**config.mk**
```make
export PLATFORM = asap7
export DESIGN_NAME = split_6_enum
export DESIGN_NICKNAME = d
export VERILOG_FILES = /design/src/rtl/split_6_pkg.sv /design/src/rtl/split_6_eval.sv /design/src/rtl/split_6_enum.sv
export SDC_FILE = /design/constraint.sdc
export NUM_CORES = 1
export LEC_CHECK = 0
export ABC_CLOCK_PERIOD_IN_PS = 210
export BUFFER_PORTS_ARGS = -buffer_cell BUFx3_ASAP7_75t_R
export CAP_MARGIN = 40
export CORE_ASPECT_RATIO = 1.1
export CORE_MARGIN = 1.5
export CORE_UTILIZATION = 35
export CORNER = BC
export CTS_CLUSTER_SIZE = 12
export DETAILED_ROUTE_END_ITERATION = 16
export HOLD_SLACK_MARGIN = 6.0
export PLACE_DENSITY = 0.66
export SLEW_MARGIN = 20
export SYNTH_ARGS = -nofsm -noshare
export SYNTH_HDL_FRONTEND = slang
export SYNTH_SLANG_ARGS = --single-unit
```
**constraint.sdc**
```tcl
# times in ps, capacitances in fF
create_clock -name clk -period 210 [get_ports clk]
set_clock_uncertainty 5 [all_clocks]
set_input_delay 0 -clock clk [delete_from_list [all_inputs] [get_ports clk]]
set_output_delay 0 -clock clk [all_outputs]
set_load 2 [all_outputs]
```
**src/rtl/split_6_pkg.sv**
```systemverilog
// rtl/split_6_pkg.sv - shared constants, state enum and satisfiability function for split_6
package split_6_pkg;

    localparam logic [15:0] K9_MUL  = 16'd11;
    localparam logic [15:0] K11_OR  = 16'h0014;
    localparam logic [15:0] K17_ADD = 16'd4;
    localparam logic [15:0] K17_MUL = 16'd7;

    typedef enum logic [1:0] {
        IDLE  = 2'd0,
        SCAN  = 2'd1,
        DRAIN = 2'd2
    } state_e;

    // Arithmetic runs at 16 bits and is masked down to cw bits (cw <= 16),
    // which equals truncation to cw because only low bits feed low bits.
    function automatic logic split_6_sat(input logic [15:0] c, input int cw);
        logic [15:0] mask;
        logic        k9;
        logic        k11;
        logic        k17;
        mask = 16'((32'd1 << cw) - 32'd1);
        k9   = |(~(c * K9_MUL) & mask);
        k11  = |((c | K11_OR) & mask);
        k17  = |(((c + K17_ADD) * K17_MUL) & mask);
        return k9 & k11 & k17;
    endfunction

endpackage

```
**src/rtl/split_6_eval.sv**
```systemverilog
// rtl/split_6_eval.sv - combinational constraint check for one var_7 candidate
module split_6_eval
    import split_6_pkg::*;
#(
    parameter int VAR_W = 6
) (
    input  logic [VAR_W-1:0] c_i,
    output logic             sat_o
);

    localparam int CW = (VAR_W > 8) ? VAR_W : 8;

    assign sat_o = split_6_sat(16'(c_i), CW);

endmodule

```
**src/rtl/split_6_enum.sv**
```systemverilog
// rtl/split_6_enum.sv - walks all var_7 candidates and streams satisfying values
module split_6_enum
    import split_6_pkg::*;
#(
    parameter int VAR_W = 6
) (
    input  logic             clk,
    input  logic             rst_n,
    input  logic             start,
    input  logic             abort,
    output logic             busy,
    output logic             done,
    output logic             out_valid,
    input  logic             out_ready,
    output logic [VAR_W-1:0] out_var_7,
    output logic [VAR_W:0]   sol_count,
    output logic [VAR_W:0]   rej_count
);

    state_e           state_q, state_d;
    logic [VAR_W-1:0] cand_q, cand_d;
    logic [VAR_W-1:0] var_q, var_d;
    logic             valid_q, valid_d;
    logic             done_q, done_d;
    logic [VAR_W:0]   sol_q, sol_d;
    logic [VAR_W:0]   rej_q, rej_d;
    logic             sat;
    logic             slot_free;
    logic             xfer;
    logic             advance;

    split_6_eval #(.VAR_W(VAR_W)) u_eval (
        .c_i   (cand_q),
        .sat_o (sat)
    );

    assign slot_free = !valid_q || out_ready;
    assign xfer      = valid_q && out_ready;

    always_comb begin
        state_d = state_q;
        cand_d  = cand_q;
        var_d   = var_q;
        valid_d = valid_q;
        done_d  = 1'b0;
        sol_d   = sol_q;
        rej_d   = rej_q;
        advance = 1'b0;
        if (abort) begin
            state_d = IDLE;
            valid_d = 1'b0;
        end else begin
            case (state_q)
                IDLE: begin
                    if (start) begin
                        cand_d  = '0;
                        sol_d   = '0;
                        rej_d   = '0;
                        state_d = SCAN;
                    end
                end
                SCAN: begin
                    if (xfer) valid_d = 1'b0;
                    if (!sat) begin
                        rej_d   = rej_q + 1'b1;
                        advance = 1'b1;
                    end else if (slot_free) begin
                        var_d   = cand_q;
                        valid_d = 1'b1;
                        sol_d   = sol_q + 1'b1;
                        advance = 1'b1;
                    end
                    // The last candidate leaves cand_q in place rather than wrapping.
                    if (advance) begin
                        if (cand_q == {VAR_W{1'b1}}) state_d = DRAIN;
                        else                         cand_d  = cand_q + 1'b1;
                    end
                end
                DRAIN: begin
                    if (slot_free) begin
                        valid_d = 1'b0;
                        done_d  = 1'b1;
                        state_d = IDLE;
                    end
                end
                default: state_d = IDLE;
            endcase
        end
    end

    always_ff @(posedge clk or negedge rst_n) begin
        if (!rst_n) begin
            state_q <= IDLE;
            cand_q  <= '0;
            var_q   <= '0;
            valid_q <= 1'b0;
            done_q  <= 1'b0;
            sol_q   <= '0;
            rej_q   <= '0;
        end else begin
            state_q <= state_d;
            cand_q  <= cand_d;
            var_q   <= var_d;
            valid_q <= valid_d;
            done_q  <= done_d;
            sol_q   <= sol_d;
            rej_q   <= rej_d;
        end
    end

    assign busy      = (state_q == SCAN) || (state_q == DRAIN);
    assign done      = done_q;
    assign out_valid = valid_q;
    assign out_var_7 = var_q;
    assign sol_count = sol_q;
    assign rej_count = rej_q;

endmodule

```
# Word level (Yosys, flattened, before mapping)
# Cells that the tools add are included.
dict set report classes {
  add_sub_neg 4
  multipliers 2
  div_mod_pow 0
  n_lt_le_gt_ge 0
  n_eq_ne 13
  shifts 0
  n_mux 28
  bitwise 3
  n_reduce_logical 15
}
# operator count
set op_table {}
lappend op_table {{7-bit 2-to-1 mux} 4}
lappend op_table {{7-bit one-hot mux with 2 select lines} 2}
lappend op_table {{6-bit 2-to-1 mux} 3}
lappend op_table {{8-bit OR reduction} 2}
lappend op_table {{7-bit by 1-bit adder with 7-bit output, second input constant} 2}
lappend op_table {{2-bit != test, second input constant} 6}
lappend op_table {{3-bit != test, second input constant} 4}
lappend op_table {{6-bit one-hot mux with 2 select lines} 1}
lappend op_table {{4-bit AND reduction} 3}
lappend op_table {{1-bit 2-to-1 mux} 11}
lappend op_table {{2-bit 2-to-1 mux} 5}
lappend op_table {{5-bit AND reduction} 2}
lappend op_table {{6-bit by 4-bit multiplier with 8-bit output, second input constant} 1}
lappend op_table {{7-bit by 3-bit multiplier with 8-bit output, second input constant} 1}
lappend op_table {{8-bit inverter} 1}
lappend op_table {{6-bit by 3-bit adder with 7-bit output, second input constant} 1}
lappend op_table {{6-bit by 1-bit adder with 6-bit output, second input constant} 1}
lappend op_table {{6-bit == test, second input constant} 1}
lappend op_table {{2-bit one-hot mux with 3 select lines} 1}
lappend op_table {{3-bit nonzero test} 1}
lappend op_table {{2-bit by 1-bit == test with 1-bit output, second input constant} 1}
lappend op_table {{2-bit == test, second input constant} 1}
lappend op_table {{2-bit zero test} 1}
lappend op_table {{1-bit logical OR} 2}
lappend op_table {{other kinds (7)} 7}
dict set report totals {
  reg_bits 30
  latch_bits 0
  mem_bits_rw 0
  rom_bits 0
  input_bits 5
  output_inout_bits 23
  wordCells 72
  n_memories 0
}

# Logic depth before layout (Yosys ltp)
dict set report logic_depth {
  ltp_word 10
  ltp_mapped 7
  depth_no_buf 5
}

# By module
# A second synthesis with hierarchy kept.
dict set report hier_totals {
  hier_cells 183
  area_unflattened_um2 25.063
}
# mod instances cells_per_inst area_each_um2 seq_area_each_um2
set by_module_without_submodules {}
lappend by_module_without_submodules {split_6_enum 1 181 24.946 11.372}
lappend by_module_without_submodules {split_6_eval 1 2 0.117 0.000}

# Worst setup path after synthesis
# OpenSTA, ideal clock, no wires.
dict set report synth_path {
  kind {reg-to-reg}
  from {register cand_q[1]}
  to {register cand_q[3]}
  setup_ps 14.6
  t_arrival_ps 172.1
  required_ps 190.4
  setup_slack_ps 18.3
  path_stages_with_launch 6
  path_buffers 0
  synth_period_minus_slack_ps 191.7
  path_cell_list {DFFASRHQNx1 -> OR4x2 -> OR3x2 -> AND5x1 -> XNOR2x1 -> AND2x4}
}
dict set report synth_between {
  elab_chain_len 9
  word_cells_on_any_way 18
  cone_classes {add/sub: 2; mul: 2; eq/ne: 3; mux: 6; bitwise: 2; reduce/logical: 3}
}
# element line
set synth_lines {}
lappend synth_lines {{from (decl)} split_6_enum.sv:21} ;# logic [VAR_W-1:0] cand_q, cand_d;
lappend synth_lines {{from (signal assigned)} split_6_enum.sv:102} ;# cand_q <= cand_d;
lappend synth_lines {{6-bit by 3-bit adder with 7-bit output / 6-bit by 4-bit multiplier with 8-bit output (equally long branches)} {split_6_pkg.sv:25, split_6_pkg.sv:23}}
lappend synth_lines {{7-bit by 3-bit multiplier with 8-bit output / 8-bit inverter (equally long branches)} {split_6_pkg.sv:25, split_6_pkg.sv:23}}
lappend synth_lines {{8-bit OR reduction, on equally long branches} {split_6_pkg.sv:25, split_6_pkg.sv:23}}
lappend synth_lines {{1-bit AND} split_6_pkg.sv:26} ;# return k9 & k11 & k17;
lappend synth_lines {{1-bit 2-to-1 mux} split_6_enum.sv:64} ;# if (!sat) begin
lappend synth_lines {{1-bit 2-to-1 mux} split_6_enum.sv:53} ;# case (state_q)
lappend synth_lines {{1-bit 2-to-1 mux} split_6_enum.sv:49} ;# if (abort) begin
lappend synth_lines {{2-bit != test (no line)} --}
lappend synth_lines {{5-bit AND reduction (no line)} --}
# Parallel ways exist; a longest one is shown, timed or not. The select of a mux whose other input is x is not followed.
# A chain may end at the register's enable or synchronous reset.

# Final worst setup path
dict set report layout_path {
  from {register cand_q[0]}
  to {register cand_q[3]}
}
# The elaborated chain is that of the path after synthesis.

==> metrics.yaml <==
avgSynthCellArea_um2: 0.1471
grt_util_m2_pct: 9.136
final_common_cell: "BUFx3"
drv_cap: 0
cellLeakagePower_nw: 14.15
seq_area_frac_synth_pct: 53.32
grt_overflow: 0
critPathArrivalTime_ps: 215
drtIter0Drc: 25
dieArea_um2: 116.8
portBuffers: 27
tightest_slew_ps: 102.5
cp-startpoint: "cand_q[0]$_DFFE_PN0P_"
hold_violations: 0
start_util_pct: 36.82
chipWidth_um: 10.44
grtUsageTotal_pct: 4.323
rows: 29
rsz0062_at_grt: "false"
htreeDepth: 2
netlist_area_um2: 21.33
cts_tree: "built"
cts.repair.resized: 0
rrSetupSlack_ps: 14
clk_pin_slew_ps: 22
io_pins: 28
grt_pass1_wl_um: 646
antenna_cells: 0
r2r-start: "cand_q[0]$_DFFE_PN0P_"
grt_pass1_vias: 1335
finalWirelength_um: 385
fin_util_pct: 48.93
path_max_fanout: 6
setup_tns_ps: 0
synth.area.top_cells: "DFFASRHQNx1, INVx1, AND2x2, OA21x2, OR3x1"
grt_max_degree: 31
synth_cell_types: 33
m3_usage_pct: 8.280
slew_viol_final: 0
vias: 1418
setup_viol: 0
synth_seq_cells: 30
hold_buffers: 13
synth_top_area_share_pct: 53.32
ir_worst_vdd_v: 0.004683
worstSetupStartpointType: "flip-flop"
yosysWarnings: 1
post-synth-top-area-cell: "DFFASRHQNx1"
globalplace.congestion: 0.4997
max_freq_mhz: 5093
critPathKind: "flip-flop to flip-flop"
antenna_left: 0
cts_setup_buffers: 0
crit_path_end: "cand_q[3]$_DFFE_PN0P_"
cts-root-buf: "BUFx2"
num-fill-cells: 309
grt-busiest-layer: "M2"
endpoint_kind: "flip-flop"
clock_sinks: 30
route.detailed.drc: 0
fp.coreArea_um2: 57.93
layout-drive-gt1-share_pct: 41.18
numCtsBuffers: 5
place_ws_ps: 17.61
r2r_end: "cand_q[3]$_DFFE_PN0P_"
fin_crit_sh_pct: 93.49
hold_path.class: "input port to asynchronous set/reset pin"
r2r_cells: 5
hpwl_um: 285.5
final_cell_mix: "BUFx3, INVx1, DFFASRHQNx1, TIEHIx1, BUFx2"
grt_use_m4_pct: 2.394
nets: 225
vias_per_cell: 5.082
maxSlewHeadroom_pct: 67.98
synthCells: 145
post-route-min-period_ps: 196.3
postLayoutSetupSlackWorst_ps: 13.67
powerDensity_nw_per_um2: 18290
required_ps: 228
post_drt_wl_per_cell_um: 1.380
dr.pass1.iters: 2
syn_to_final_growth_pct: 32.87
clk_latency_ps: 37
die_h_um: 11.19
cts.path.max_buffers: 2
status: "completed"
[layout make-up]
type | instances | area (um^2) | share of cell area, %
multi-input combinational | 76 | 7.961 | 28.09
clock buffer | 8 | 0.8456 | 2.984
tie | 30 | 1.312 | 4.630
inverter | 32 | 1.414 | 4.990
tap | 58 | 1.691 | 5.967
timing repair buffer | 45 | 3.747 | 13.22
sequential | 30 | 11.37 | 40.12
[metrics by stage]
stage / power, mW / std cells / hold WS (ps) / area (um^2)
after CTS: 0.5235 / 279 / 15.13 / 28.34
after floorplan: 0.3054 / 174 / -21.90 / 22.60
after global routing: 0.5392 / 279 / 16.17 / 28.34
after detailed placement: 0.3555 / 258 / 4.310 / 26.55
final: 0.5183 / 279 / 12.63 / 28.34
after global placement: 0.3548 / 258 / 4.492 / 26.55
[cell usage after synthesis, drive strengths merged]
cell	count
NOR3	1
AO21	1
AND5	2
AND2	14
OR4	4
OR2	2
AND4	3
DFFASRHQN	30
OA21	9
TIEHI	1
NAND2	5
OAI21	2
AOI21	1
XNOR2	5
INV	32
NOR2	5
OR3	10
AND3	7
AO32	2
OA211	2
BUF	6
XOR2	1
[layer usage]
metal	wire, um	part of all wire (%)
M2	150	39
M3	183	48
M4	39	10
M5	11	2.9
M6	0	0
M7	0	0
[worst min path at each step]
stage | start | endpoint | slack [ps] | cells past startpoint
6_report | rst_n | rej_count[2]$_DFFE_PN0P_ | 13 | 5
5_1_grt | rst_n | rej_count[2]$_DFFE_PN0P_ | 16 | 5
4_1_cts | abort | state_q[1]$_DFFE_PN0P_ | 15 | 6
3_5_place_dp | rst_n | rej_count[2]$_DFFE_PN0P_ | 4 | 1
3_3_place_gp | rst_n | rej_count[1]$_DFFE_PN0P_ | 4 | 1
2_1_floorplan | rst_n | cand_q[0]$_DFFE_PN0P_ | -22 | 0
[cells by family (layout without fill, tap and decap cells)]
kind of cell | count (synthesis) | after routing | synth area share [%]
and+or+nand+nor | 53 | 53 | 23.99
xor gates and xnor gates | 6 | 6 | 4.785
DFF | 30 | 30 | 53.32
AOI/OAI and AO/OA | 17 | 17 | 8.544
other | 1 | 30 | 0.2051
buffers and inverters | 38 | 85 | 9.159
[worst max-delay path, stage by stage, from the launching register on]
cell	delay (ps)
DFFASRHQNx1	53
OR4x2	41
OR3x2	33
AND5x1	25
XNOR2x1	11
AND2x4	15
[flip-flops by register name, summed over array words and instances (netlist names)]
signal	cells
cand_q	6
done	1
out_valid	1
out_var_7	6
rej_count	7
sol_count	7
state_q	2
[power by group]
part	switching, mW	internal, mW	total (mW)
sequential	0.0179	0.183	0.201
clock	0.0724	0.0912	0.164
combinational	0.0748	0.0793	0.154
Power figures use the tool's default switching activity.
